[src/rtl/midi_voice_allocator.sv]
// Single-channel MIDI note allocator: parses note-on/off with running status and drives
// gate/note/velocity per voice. Define MIDI_ALLOC_SUSTAIN_EN to add CC64 sustain-pedal handling.
module midi_voice_allocator #(
    parameter int NUM_VOICES = 4,
    parameter int RANK_BITS  = 3
) (
    input  logic                    clk,
    input  logic                    rst,
    input  logic                    rx_valid,
    input  logic [7:0]              rx_byte,
    input  logic [3:0]              channel,
    output logic [NUM_VOICES-1:0]   voice_gate,
    output logic [NUM_VOICES*8-1:0] voice_note,
    output logic [NUM_VOICES*8-1:0] voice_velocity,
    output logic                    busy
);

    typedef enum logic [1:0] {IDLE, D1, D2} state_t;

    state_t                state, state_next;
    logic                  latch_status, clear_status, latch_data1, exec;
    logic [3:0]            status_hi;
    logic                  accept;
    logic [6:0]            data1;
    logic [6:0]            vel;
    logic                  is_on, is_off, release_all, pedal_on;

    logic [NUM_VOICES-1:0] gate, sust, pend;
    logic [6:0]            note_r [NUM_VOICES];
    logic [6:0]            vel_r  [NUM_VOICES];
    logic [RANK_BITS-1:0]  rank   [NUM_VOICES];

    logic [NUM_VOICES-1:0] held, free, off_hit, oldest;
    logic [NUM_VOICES-1:0] held_oh, free_oh, tgt_oh;
    logic [RANK_BITS-1:0]  tgt_rank;
    logic                  tgt_gate;

    // Parser: realtime bytes are transparent, system-common bytes drop running status.
    always_ff @(posedge clk) begin
        if (rst) state <= IDLE;
        else     state <= state_next;
    end

    always_comb begin
        state_next   = state;
        latch_status = 1'b0;
        clear_status = 1'b0;
        latch_data1  = 1'b0;
        exec         = 1'b0;
        if (rx_valid) begin
            if (rx_byte[7:3] == 5'b11111) begin
                state_next = state;
            end else if (rx_byte[7:4] == 4'hF) begin
                clear_status = 1'b1;
                state_next   = IDLE;
            end else if (rx_byte[7]) begin
                latch_status = 1'b1;
                state_next   = D1;
            end else begin
                case (state)
                    D1: begin
                        latch_data1 = 1'b1;
                        state_next  = D2;
                    end
                    D2: begin
                        exec       = 1'b1;
                        state_next = D1;
                    end
                    default: state_next = IDLE;
                endcase
            end
        end
    end

    always_ff @(posedge clk) begin
        if (rst) begin
            status_hi <= 4'h0;
            accept    <= 1'b0;
            data1     <= 7'h0;
        end else begin
            if (clear_status) begin
                accept <= 1'b0;
            end else if (latch_status) begin
                status_hi <= rx_byte[7:4];
                accept    <= (rx_byte[7:4] == 4'h8 || rx_byte[7:4] == 4'h9 ||
                              rx_byte[7:4] == 4'hB) && (rx_byte[3:0] == channel);
            end
            if (latch_data1) data1 <= rx_byte[6:0];
        end
    end

    assign vel    = rx_byte[6:0];
    assign is_on  = exec && accept && status_hi == 4'h9 && vel != 7'd0;
    assign is_off = exec && accept && (status_hi == 4'h8 || (status_hi == 4'h9 && vel == 7'd0));

    // Voice selection: same-note reuse, else lowest free index, else the oldest voice.
    always_comb begin
        for (int i = 0; i < NUM_VOICES; i++) begin
            held[i]    = (gate[i] || sust[i]) && note_r[i] == data1;
            free[i]    = !gate[i] && !sust[i];
            off_hit[i] = gate[i] && note_r[i] == data1;
            oldest[i]  = rank[i] == RANK_BITS'(NUM_VOICES - 1);
        end
        held_oh = held & (~held + NUM_VOICES'(1));
        free_oh = free & (~free + NUM_VOICES'(1));
        if (|held)      tgt_oh = held_oh;
        else if (|free) tgt_oh = free_oh;
        else            tgt_oh = oldest;
        tgt_rank = '0;
        for (int i = 0; i < NUM_VOICES; i++) begin
            if (tgt_oh[i]) tgt_rank = rank[i];
        end
        tgt_gate = |(tgt_oh & gate);
    end

`ifdef MIDI_ALLOC_SUSTAIN_EN
    logic is_cc, pedal;

    assign is_cc       = exec && accept && status_hi == 4'hB && data1 == 7'd64;
    assign release_all = is_cc && !vel[6];
    assign pedal_on    = pedal;

    always_ff @(posedge clk) begin
        if (rst) begin
            pedal <= 1'b0;
            sust  <= '0;
        end else begin
            if (is_cc)             pedal <= vel[6];
            if (is_on)             sust  <= sust & ~tgt_oh;
            if (is_off && pedal)   sust  <= sust | off_hit;
            if (release_all)       sust  <= '0;
        end
    end
`else
    assign sust        = '0;
    assign release_all = 1'b0;
    assign pedal_on    = 1'b0;
`endif

    // Voice state: a steal or retrigger of a gated voice holds the gate low for one cycle.
    always_ff @(posedge clk) begin
        if (rst) begin
            gate <= '0;
            pend <= '0;
            busy <= 1'b0;
            for (int i = 0; i < NUM_VOICES; i++) begin
                note_r[i] <= 7'h0;
                vel_r[i]  <= 7'h0;
                rank[i]   <= RANK_BITS'(i);
            end
        end else begin
            busy <= 1'b0;
            for (int i = 0; i < NUM_VOICES; i++) begin
                if (pend[i]) begin
                    gate[i] <= 1'b1;
                    pend[i] <= 1'b0;
                end
            end
            if (is_on) begin
                for (int i = 0; i < NUM_VOICES; i++) begin
                    if (tgt_oh[i]) begin
                        note_r[i] <= data1;
                        vel_r[i]  <= vel;
                        rank[i]   <= '0;
                        if (tgt_gate) begin
                            gate[i] <= 1'b0;
                            pend[i] <= 1'b1;
                        end else begin
                            gate[i] <= 1'b1;
                        end
                    end else if (rank[i] < tgt_rank) begin
                        rank[i] <= rank[i] + RANK_BITS'(1);
                    end
                end
                if (tgt_gate) busy <= 1'b1;
            end
            if (is_off && !pedal_on) begin
                for (int i = 0; i < NUM_VOICES; i++) begin
                    if (off_hit[i]) gate[i] <= 1'b0;
                end
            end
            if (release_all) begin
                for (int i = 0; i < NUM_VOICES; i++) begin
                    if (sust[i]) gate[i] <= 1'b0;
                end
            end
        end
    end

    always_comb begin
        voice_gate = gate;
        for (int i = 0; i < NUM_VOICES; i++) begin
            voice_note[8*i +: 8]     = {1'b0, note_r[i]};
            voice_velocity[8*i +: 8] = {vel_r[i], 1'b0};
        end
    end

endmodule

[config.mk]
export PLATFORM = ihp-sg13g2
export DESIGN_NAME = midi_voice_allocator
export DESIGN_NICKNAME = d
export VERILOG_FILES = /design/src/rtl/midi_voice_allocator.sv
export SDC_FILE = /design/constraint.sdc
export NUM_CORES = 1
export LEC_CHECK = 0
export BUFFER_PORTS_ARGS = -buffer_cell sg13g2_buf_2
export CORE_MARGIN = 25
export CORE_UTILIZATION = 50
export CTS_CLUSTER_SIZE = 7
export DETAILED_ROUTE_END_ITERATION = 10
export PLACE_DENSITY = 0.78
export SETUP_SLACK_MARGIN = 0.2
export SYNTH_ARGS = -nofsm -noshare
export SYNTH_HDL_FRONTEND = slang
export SYNTH_SLANG_ARGS = --single-unit
[constraint.sdc]
create_clock -name clk -period 2.1 [get_ports clk]
set_input_delay 0.105 -clock clk [delete_from_list [all_inputs] [get_ports clk]]
set_output_delay 0.105 -clock clk [all_outputs]
set_load 0.05 [all_outputs]
==> impl_metrics.json, run 1 <==
{
  "outcome": "complete, but fails checks",
  "violations": "fanout limit, setup timing",
  "p_total_mw": 3.60,
  "drc": 0,
  "cts_tree": "built",
  "drt-initial-drc-count": 476,
  "wl_um": 22300,
  "syn2layout_area_growth_pct": 26.6,
  "antennaDiodeCount": 0,
  "initial_core_util_pct": 51.7,
  "utilization_pct": 65.5,
  "first_pass_iters": 5,
  "floorplan.die_area_um2": 34700,
  "cts_htree_levels": 4,
  "ys_ff_latch": 91,
  "rsz0062_at_grt": "yes",
  "slowest_stage": "dfrbpq_2",
  "synth.area.top_cells": "dfrbpq_1, nand2_1, a21oi_1",
  "setup_ws_ns": -0.0853,
  "syn-cell-area_um2": 9290,
  "hold_violations": 0,
  "die_w_um": 186,
  "ant_nets": 0,
  "synthFlopType": "dfrbpq_1",
  "crit_path_end_kind": "flop",
  "synthMuxAreaShare_pct": 2.73,
  "antenna_found_initial": 0,
  "dpl.cell_count": 753,
  "layout_min_cycle_time_ns": 2.19,
  "power.density_nw_per_um2": 306,
  "crit_type": "reg2reg",
  "setup_viol": 8,
  "drv_fanout": 1,
  "relSlewSlack_pct": 87.3,
  "seq_area_frac_synth_pct": 48.0,
  "min_path_type": "in2reg",
  "max_stage_delay_ns": 0.22,
  "synth_cell_types": 32,
  "routed_via_density": 5.95,
  "synth_compound_area_share_pct": 13.1,
  "wl_per_cell_um": 26.3,
  "fmax_mhz": 458,
  "crit_path_cell_trace": "buf_2, xor2_1, nor4_2, a22oi_1, buf_4, a21o_1, a221oi_1, o21ai_1, buf_1, buf_1, a221oi_1, nor4_2, mux2_1, o21ai_1",
  "synth.avg_cell_area_um2": 15.7,
  "synth_comb_area_leader": "simple AND/OR/NAND/NOR gates",
  "cp.arrival_ns": 2.40,
  "crit_required_ns": 2.31,
  "cts-buffers-inserted": 17,
  "wl_metal4_um": 1830,
  "grt_pass1_vias": 4817,
  "max_cap_violations": 0,
  "cts_root_buf": "buf_4",
  "fp-row-count": 35,
  "insertion_delay_ns": 0.34,
  "drive_gt1_share_pct": 21.2,
  "min_period_over_period_pct": 104,
  "fin_nets": 850,
  "die_h_um": 186,
  "topRoutingLayerUsed": "Metal5",
  "vias": 5049,
  "worst_pin_slew_ns": 0.317,
  "synth_top_cell_area_share_pct": 48.0,
  "peakVddDrop_uv": 6240,
  "metal2Wirelength_um": 11300,
  "coreArea_um2": 18000,
  "clock_sinks": 91,
  "io_buffers": 75,
  "ys_warn_count": 1,
  "io_pins": 84,
  "worstPathMaxFanout": 6,
  "synthSimpleGateAreaFrac_pct": 23.0,
  "skew_ns": 0.00596,
  "place_congestion": 0.509,
  "grt_start_max_net_pins": 17,
  "cp-start-kind": "flop",
  "synth_xor_area_share_pct": 5.16,
  "yosys.area.top_type": "dfrbpq_1",
  "fill_cells": 891,
  "synthesis.instances": 593,
  "p_leak_nw": 452,
  "grt_pass1_wl_um": 33100,
  "place_hpwl_um": 16500,
  "tap-cell-count": 0,
  "wl_metal3_um": 9140,
  "whs_ns": 0.0268,
  "cts.clk_slew.worst_paths_ns": 0.04,
  "layoutNonFillerInstCount": 848,
  "maxSlewViolCount": 0,
  "grt-ovfl-total": 0,
  "grt_usage_pct": 8.40,
  "clockBufferDepth": 2
}
Yosys cell counts (8+ instances only):
cell type and count:
buf_1 49, nor2_1 17, and4_1 9, mux2_1 14, dfrbpq_1 91, a21oi_1 63, a22oi_1 20, xor2_1 19
a221oi_1 14, and2_1 19, nand3_1 11, nand2_1 112, nor3_1 20, nand4_1 9, inv_1 33, xnor2_1 14
a21o_1 8, o21ai_1 14
layout make-up:
class                           count  area [um^2]  share of cell area (%)
Sequential cell                    91         4520                    38.4
Clock inverter                      5         27.2                   0.231
Multi-Input combinational cell    404         4190                    35.6
Inverter                           33          180                    1.53
Tie cell                           99          719                    6.11
Timing Repair Buffer              189         1670                    14.2
Clock buffer                       27          464                    3.95
layout by cell type, fill, tap and decap left out, types with 11 or more instances in the layout:
cell type  instances
nor3_1            18
buf_1             95
tiehi             91
xnor2_1           14
a22oi_1           20
buf_8             22
nand2_1          106
dfrbpq_1          58
nand3_1           11
nor2_1            14
a221oi_1          14
dfrbpq_2          33
xor2_1            19
buf_2             95
and2_1            16
a21oi_1           61
mux2_1            14
o21ai_1           14
inv_1             38
through the flow:
stage / setup TNS (ns) / area, um^2 / setup slack, ns
after floorplan: 0 / 10000 / 0.173
after global placement: 0 / 10600 / 0.0346
after detailed placement: -0.357 / 10600 / -0.0728
after CTS: 0 / 11400 / 0.0869
after global routing: -1.52 / 11800 / -0.230
final: -0.464 / 11800 / -0.0853
final timing paths:
kind | startpoint | end | slack [ns] | depth (start not counted)
setup / recovery | data1[4] | rank[1][1] | -0.09 | 14
setup reg to reg | data1[4] | rank[1][1] | -0.09 | 14
hold / removal | rx_byte[2] | vel_r[2][2] | 0.03 | 3
hold reg to reg | vel_r[3][0] | vel_r[3][0] | 0.30 | 2
registers in the layout, indices dropped and copies added, names as in the netlist:
signal and flops:
data1 7, state 2, rank 12, busy 1, note_r 28, voice_gate 4
accept 1, vel_r 28, pend 4, status_hi 4
cell families (layout without fill, tap and decap cells):
group           after synthesis  after routing
xor+xnor                     33             33
other cells                   2             99
simple gates                238            238
compound gates              119            119
buf+inv                      96            254
mux                          14             14
flops                        91             91
critical path: cells and delay by family (launching register included):
kind,cells,cell delay [ns]
mux,1,0.13
xor+xnor,1,0.12
simple gates,2,0.32
compound gates,6,0.85
buf+inv,4,0.39
flops,1,0.22
where the power goes:
group / total [mW] / switching (mW) / internal, mW
Sequential: 2.35 / 0.00671 / 2.34
Combinational: 0.137 / 0.0938 / 0.0431
Clock: 1.11 / 0.475 / 0.636
Total: 3.60 / 0.575 / 3.02
metal layers:
metal | GRT usage (%) | vias to the layer above
Metal5 | 0 | -
Metal4 | 0.157 | 11
Metal3 | 12.8 | 308
Metal2 | 21.7 | 2248
Metal1 | - | 2482
what timing repair did:
item | 4_1_cts | 5_1_grt
endpoints found under the setup margin | 65 | 53
cloned | 0 | 0
setup buffers | 25 | 36
pin swaps | 22 | 36
hold endpoints to repair | 2 | 0
gates resized for setup | 22 | 31
hold buffers | 2 | 0
(Power assumes the default switching activity.)
==> run 2, diff against run 1 <==
--- a/config.mk
+++ b/config.mk
@@ -11,7 +11,7 @@
 export CTS_CLUSTER_SIZE = 7
 export DETAILED_ROUTE_END_ITERATION = 10
 export PLACE_DENSITY = 0.78
-export SETUP_SLACK_MARGIN = 0.2
+export SLEW_MARGIN = 15
 export SYNTH_ARGS = -nofsm -noshare
 export SYNTH_HDL_FRONTEND = slang
 export SYNTH_SLANG_ARGS = --single-unit
==> run 2 against run 1 <==
Against the previous run: the flow still finishes with violations (fanout limit, setup timing); first-iteration DRC count shrank 8.4%; final area shrank 2.1%; power shrank 2.2%; maximum frequency grew 1.2%; sequential cell count is the same; clock power shrank 6%; final cell count shrank 2.1%; largest cell class unchanged; largest power group unchanged; highest routed layer unchanged.
==> impl_metrics.json, run 2 (same netlist as run 1, synthesis figures left out) <==
{
  "min_from": "rx_byte[0]",
  "skew_ns": 0.00599,
  "drv_fanout": 1,
  "crit_path_cell_trace": "buf_1, xnor2_1, and4_1, and2_1, nor3_1, a221oi_1, a22oi_1, buf_2, nand4_1, nand4_1, buf_1, nand2_2, mux2_1",
  "utilization_pct": 64.0,
  "crit_path_end_kind": "flop",
  "wl_um": 21800,
  "max_cap_violations": 0,
  "power.density_nw_per_um2": 306,
  "violations": "fanout limit, setup timing",
  "crit_type": "reg2reg",
  "reg2reg_to": "rank[2][0]",
  "place_hpwl_um": 16700,
  "relSlewSlack_pct": 88.2,
  "initial_core_util_pct": 51.7,
  "rsz0062_at_grt": "yes",
  "antennaDiodeCount": 0,
  "layout_min_cycle_time_ns": 2.16,
  "floorplan.die_area_um2": 34700,
  "reg2reg_depth": 13,
  "cts_root_buf": "buf_4",
  "fill_cells": 909,
  "drc": 0,
  "cp_num_buf_inv": 3,
  "first_pass_iters": 5,
  "fp-row-count": 35,
  "p_clk_share_pct": 29.5,
  "regArea_um2": 4480,
  "seqPwrFrac_pct": 66.8,
  "clock_sinks": 91,
  "post_dp_cell_area_um2": 10600,
  "min_path_cells": 3,
  "hold_violations": 0,
  "routed_via_density": 5.93,
  "cts_tree": "built",
  "multiInputGateArea_um2": 4170,
  "cp-start-kind": "flop",
  "fin_nets": 842,
  "power_frac_comb_pct": 3.7,
  "worstReg2RegStart": "data1[2]",
  "maxSlewViolCount": 0,
  "final_cell_mix": "nand2_1, tiehi, buf_2, buf_1, dfrbpq_1",
  "antenna_found_initial": 0,
  "clockBufferDepth": 2,
  "p_total_mw": 3.52,
  "dpl.cell_count": 763,
  "switchingPower_mw": 0.555,
  "vias": 4922,
  "setup_viol": 6,
  "min_period_over_period_pct": 103,
  "worst_pin_slew_ns": 0.297,
  "io_buffers": 75,
  "design_area_um2": 11500,
  "grt-ovfl-total": 0,
  "ant_nets": 0,
  "switching_share_pct": 15.8,
  "wl_per_cell_um": 26.3,
  "place_congestion": 0.528,
  "layoutNonFillerInstCount": 830,
  "coreArea_um2": 18000,
  "cpLargestDelayFamily": "simple AND/OR/NAND/NOR gates",
  "peakVddDrop_uv": 5270,
  "slowest_stage": "dfrbpq_2",
  "p_leak_nw": 464,
  "io_pins": 84,
  "setup_ws_ns": -0.0599,
  "tap-cell-count": 0,
  "crit_required_ns": 2.32,
  "cp.arrival_ns": 2.38,
  "cts_htree_levels": 4,
  "cts-buffers-inserted": 17,
  "drt-initial-drc-count": 436,
  "fmax_mhz": 463,
  "insertion_delay_ns": 0.33,
  "min_to": "vel_r[1][0]",
  "min_path_type": "in2reg",
  "rrSetupSlack_ns": -0.06,
  "setup_tns_ns": -0.192,
  "syn2layout_area_growth_pct": 23.9,
  "die_h_um": 186,
  "cts.clk_slew.worst_paths_ns": 0.04,
  "mostFrequentLayoutCell": "nand2_1",
  "grt_pass1_wl_um": 32600,
  "drive_gt1_share_pct": 16.9,
  "max_stage_delay_ns": 0.23,
  "top_regs": "note_r (28), vel_r (28), rank (12)",
  "worstPathMaxFanout": 7,
  "die_w_um": 186,
  "p_int_mw": 2.96,
  "grt_usage_pct": 8.28,
  "grt_start_max_net_pins": 17,
  "grt_pass1_vias": 4748,
  "outcome": "complete, but fails checks"
}
==> run 2: changes by cell type in the layout (fill, tap and decap cells not counted), moves of 5 or more <==
| cell | delta |
|---|---|
| buf_2 | -7 |
| dfrbpq_1 | +23 |
| nand2_2 | -5 |
| nand2_1 | +5 |
| buf_1 | -8 |
| dfrbpq_2 | -23 |
==> run 2: power groups by stage <==
stage	clock, mW	combinational (mW)	sequential [mW]
floorplan	0	0.0937	2.37
global placement	0	0.112	2.37
detailed placement	0	0.115	2.38
CTS	1.05	0.120	2.35
global route	1.13	0.143	2.35
finish	1.04	0.130	2.35
==> run 2: how the worst max path moves through the flow <==
stage / startpoint / to / slack [ns] / depth (start not counted)
after global routing: data1[2] / rank[2][2] / -0.15 / 14
final: data1[2] / rank[2][0] / -0.06 / 13
after detailed placement: data1[2] / rank[2][0] / -0.12 / 12
after global placement: data1[2] / rank[2][0] / 0.02 / 12
after CTS: data1[3] / rank[2][0] / 0.005 / 11
after floorplan: voice_gate[1] / rank[0][1] / 0.03 / 14
==> run 2: what timing repair did <==
action / in CTS / in global routing
setup buffers: 8 / 35
endpoints found under the setup margin: 10 / 12
endpoints found under the hold margin: 6 / 0
pin swaps: 4 / 30
resized for setup: 4 / 32
hold buffers: 2 / 0
==> run 2: stage by stage <==
stage          setup slack [ns]  hold slack (ns)
2_1_floorplan            0.0349            0.219
3_3_place_gp             0.0182            0.281
3_5_place_dp             -0.116            0.285
4_1_cts                 0.00540           0.0218
5_1_grt                  -0.152          0.00614
6_report                -0.0599           0.0314
==> run 2: final cells by class <==
type                       count  share of cell area (%)
inverter                      33                    1.56
sequential                    91                    38.9
clock buffer                  17                    3.40
tie                           99                    6.24
multi-input combinational    404                    36.2
clock inverter                 5                   0.236
timing repair buffer         181                    13.4
==> run 2: layer usage <==
metal	up-vias	wire, um	track usage (%)
Metal1	2450	-	-
Metal3	270	9510	13.3
Metal2	2196	10900	20.4
Metal4	6	1400	0.235
Metal5	-	19	0
==> run 2: worst reg2reg max path, stage by stage (launching register included) <==
cell and delay, ns:
dfrbpq_2 0.23, buf_1 0.10, xnor2_1 0.11, and4_1 0.21
and2_1 0.20, nor3_1 0.08, a221oi_1 0.23, a22oi_1 0.16
buf_2 0.15, nand4_1 0.07, nand4_1 0.18, buf_1 0.12
nand2_2 0.05, mux2_1 0.16
==> run 3, diff against run 2 <==
--- a/config.mk
+++ b/config.mk
@@ -6,6 +6,7 @@
 export NUM_CORES = 1
 export LEC_CHECK = 0
 export BUFFER_PORTS_ARGS = -buffer_cell sg13g2_buf_2
+export CORE_ASPECT_RATIO = 0.75
 export CORE_MARGIN = 25
 export CORE_UTILIZATION = 50
 export CTS_CLUSTER_SIZE = 7
==> run 3 against run 2 <==
Against the previous run: via count increased by 2.4%; non-clock buffer count decreased by 3; final cell count decreased by 0.36%; global-route usage increased by 0.20 points; final area increased by 2.7%; first-iteration DRC count increased by 15%; critical path type unchanged; the run still ends with fanout limit, setup timing unresolved; power increased by 18%.
==> impl_metrics.json, run 3 (same netlist as run 1, synthesis figures left out) <==
{
  "post_dp_cell_area_um2": 10600,
  "setup_ws_ns": -0.0491,
  "wl_metal4_um": 1450,
  "io_pins": 84,
  "relSlewSlack_pct": 87.1,
  "crit_type": "reg2reg",
  "initial_core_util_pct": 52.2,
  "maxSlewViolCount": 0,
  "io_buffers": 75,
  "p_total_mw": 4.15,
  "place_congestion": 0.547,
  "power.density_nw_per_um2": 351,
  "design_area_um2": 11800,
  "coreArea_um2": 17800,
  "worst_pin_slew_ns": 0.324,
  "p_leak_nw": 442,
  "wl_um": 22700,
  "min_path_cells": 2,
  "antenna_found_initial": 0,
  "crit_required_ns": 2.26,
  "min_path_type": "in2reg",
  "setup_viol": 9,
  "metal2Wirelength_um": 10400,
  "die_w_um": 207,
  "place_hpwl_um": 17300,
  "cp-start-kind": "flop",
  "wl_per_cell_um": 27.4,
  "cts_htree_levels": 4,
  "fp-row-count": 30,
  "drive_gt1_share_pct": 17.0,
  "max_cap_violations": 0,
  "mostFrequentLayoutCell": "nand2_1",
  "post-place-ws_ns": -0.177,
  "drv_fanout": 1,
  "peakVddDrop_uv": 8010,
  "first_pass_iters": 5,
  "drt-initial-drc-count": 500,
  "cts.clk_slew.worst_paths_ns": 0.03,
  "fin_nets": 839,
  "cp.arrival_ns": 2.31,
  "grt_pass1_wl_um": 33700,
  "reg2reg_depth": 13,
  "syn2layout_area_growth_pct": 27.2,
  "tap-cell-count": 0,
  "skew_ns": 0.00712,
  "antennaDiodeCount": 0,
  "outcome": "complete, but fails checks",
  "grt_pass1_vias": 4854,
  "vias": 5041,
  "clock_sinks": 91,
  "rsz0062_at_grt": "yes",
  "hold_violations": 0,
  "grt-ovfl-total": 0,
  "layout_min_cycle_time_ns": 2.15,
  "top_regs": "note_r (28), vel_r (28), rank (12)",
  "cts_tree": "built",
  "drc": 0,
  "grt_usage_pct": 8.47,
  "grt_start_max_net_pins": 17,
  "floorplan.die_area_um2": 34900,
  "fmax_mhz": 465,
  "crit_path_end_kind": "flop",
  "clockBufferDepth": 2,
  "routed_via_density": 6.10,
  "cts-buffers-inserted": 17,
  "hold_buffers": 0,
  "min_period_over_period_pct": 102,
  "worstPathMaxFanout": 6,
  "wl_metal3_um": 10700,
  "cts_root_buf": "buf_8",
  "insertion_delay_ns": 0.30,
  "die_h_um": 168,
  "violations": "fanout limit, setup timing",
  "final_cell_mix": "nand2_1, tiehi, buf_2, buf_1, dfrbpq_1",
  "ant_nets": 0
}
run 3: cell types whose count changed in the layout (fill, tap and decap cells not counted), moves of 2 or more:
cell and delta:
buf_16 +16, nor3_1 +2, buf_8 -15, buf_1 -4
dlygate4sd3_1 -2, nor3_2 -2
run 3: area by class of cell:
class | instances | area, um^2
clock inverter | 5 | 27.2
multi-input combinational | 404 | 4140
timing repair buffer | 178 | 1520
inverter | 33 | 180
sequential | 91 | 4480
fill | 892 | 5980
tie | 99 | 719
clock buffer | 17 | 749
run 3: final timing paths:
path	slack, ns	endpoint	startpoint
setup / recovery	-0.05	rank[1][1]	data1[3]
hold / removal	0.01	voice_gate[3]	rst
hold reg to reg	0.30	status_hi[3]	status_hi[3]
setup reg to reg	-0.05	rank[1][1]	data1[3]
run 3: through the flow:
step | hold slack (ns) | cells | utilization (%) | setup TNS, ns
after floorplan | 0.219 | 690 | - | 0
after global placement | 0.280 | 760 | 59.5 | -0.118
after detailed placement | 0.286 | 760 | 59.5 | -0.947
after CTS | 0.00290 | 793 | 64.5 | 0
after global routing | 0.00555 | 827 | 66.4 | -1.46
final | 0.0134 | 827 | 66.4 | -0.206
run 3: metal layers:
| metal | vias to the layer above | track usage [%] | part of all wire [%] |
|---|---|---|---|
| Metal3 | 276 | 14.8 | 47 |
| Metal1 | 2443 | - | - |
| Metal2 | 2308 | 19.2 | 46 |
| Metal5 | - | 0 | 0.34 |
| Metal4 | 14 | 0.315 | 6.4 |
run 3: worst max-delay path, cell delays in order, from the launching register on:
cell and delay, ns:
dfrbpq_2 0.25, buf_4 0.13, xor2_1 0.08, nor4_2 0.14, buf_2 0.13, and2_2 0.14
or2_1 0.11, a221oi_1 0.12, o21ai_1 0.18, buf_2 0.13, a221oi_1 0.10, nor4_2 0.21
mux2_1 0.20, o21ai_1 0.08
run 3: timing repair:
action | in CTS | in global routing
cloned | 0 | 0
endpoints found under the setup margin | 18 | 18
gates resized for setup | 9 | 22
setup buffers | 11 | 36
pin swaps | 9 | 23
run 3: where the power goes:
group          internal, mW  switching, mW
registers              2.35        0.00696
clock network          1.15          0.523
logic                0.0384         0.0911
total                  3.53          0.621
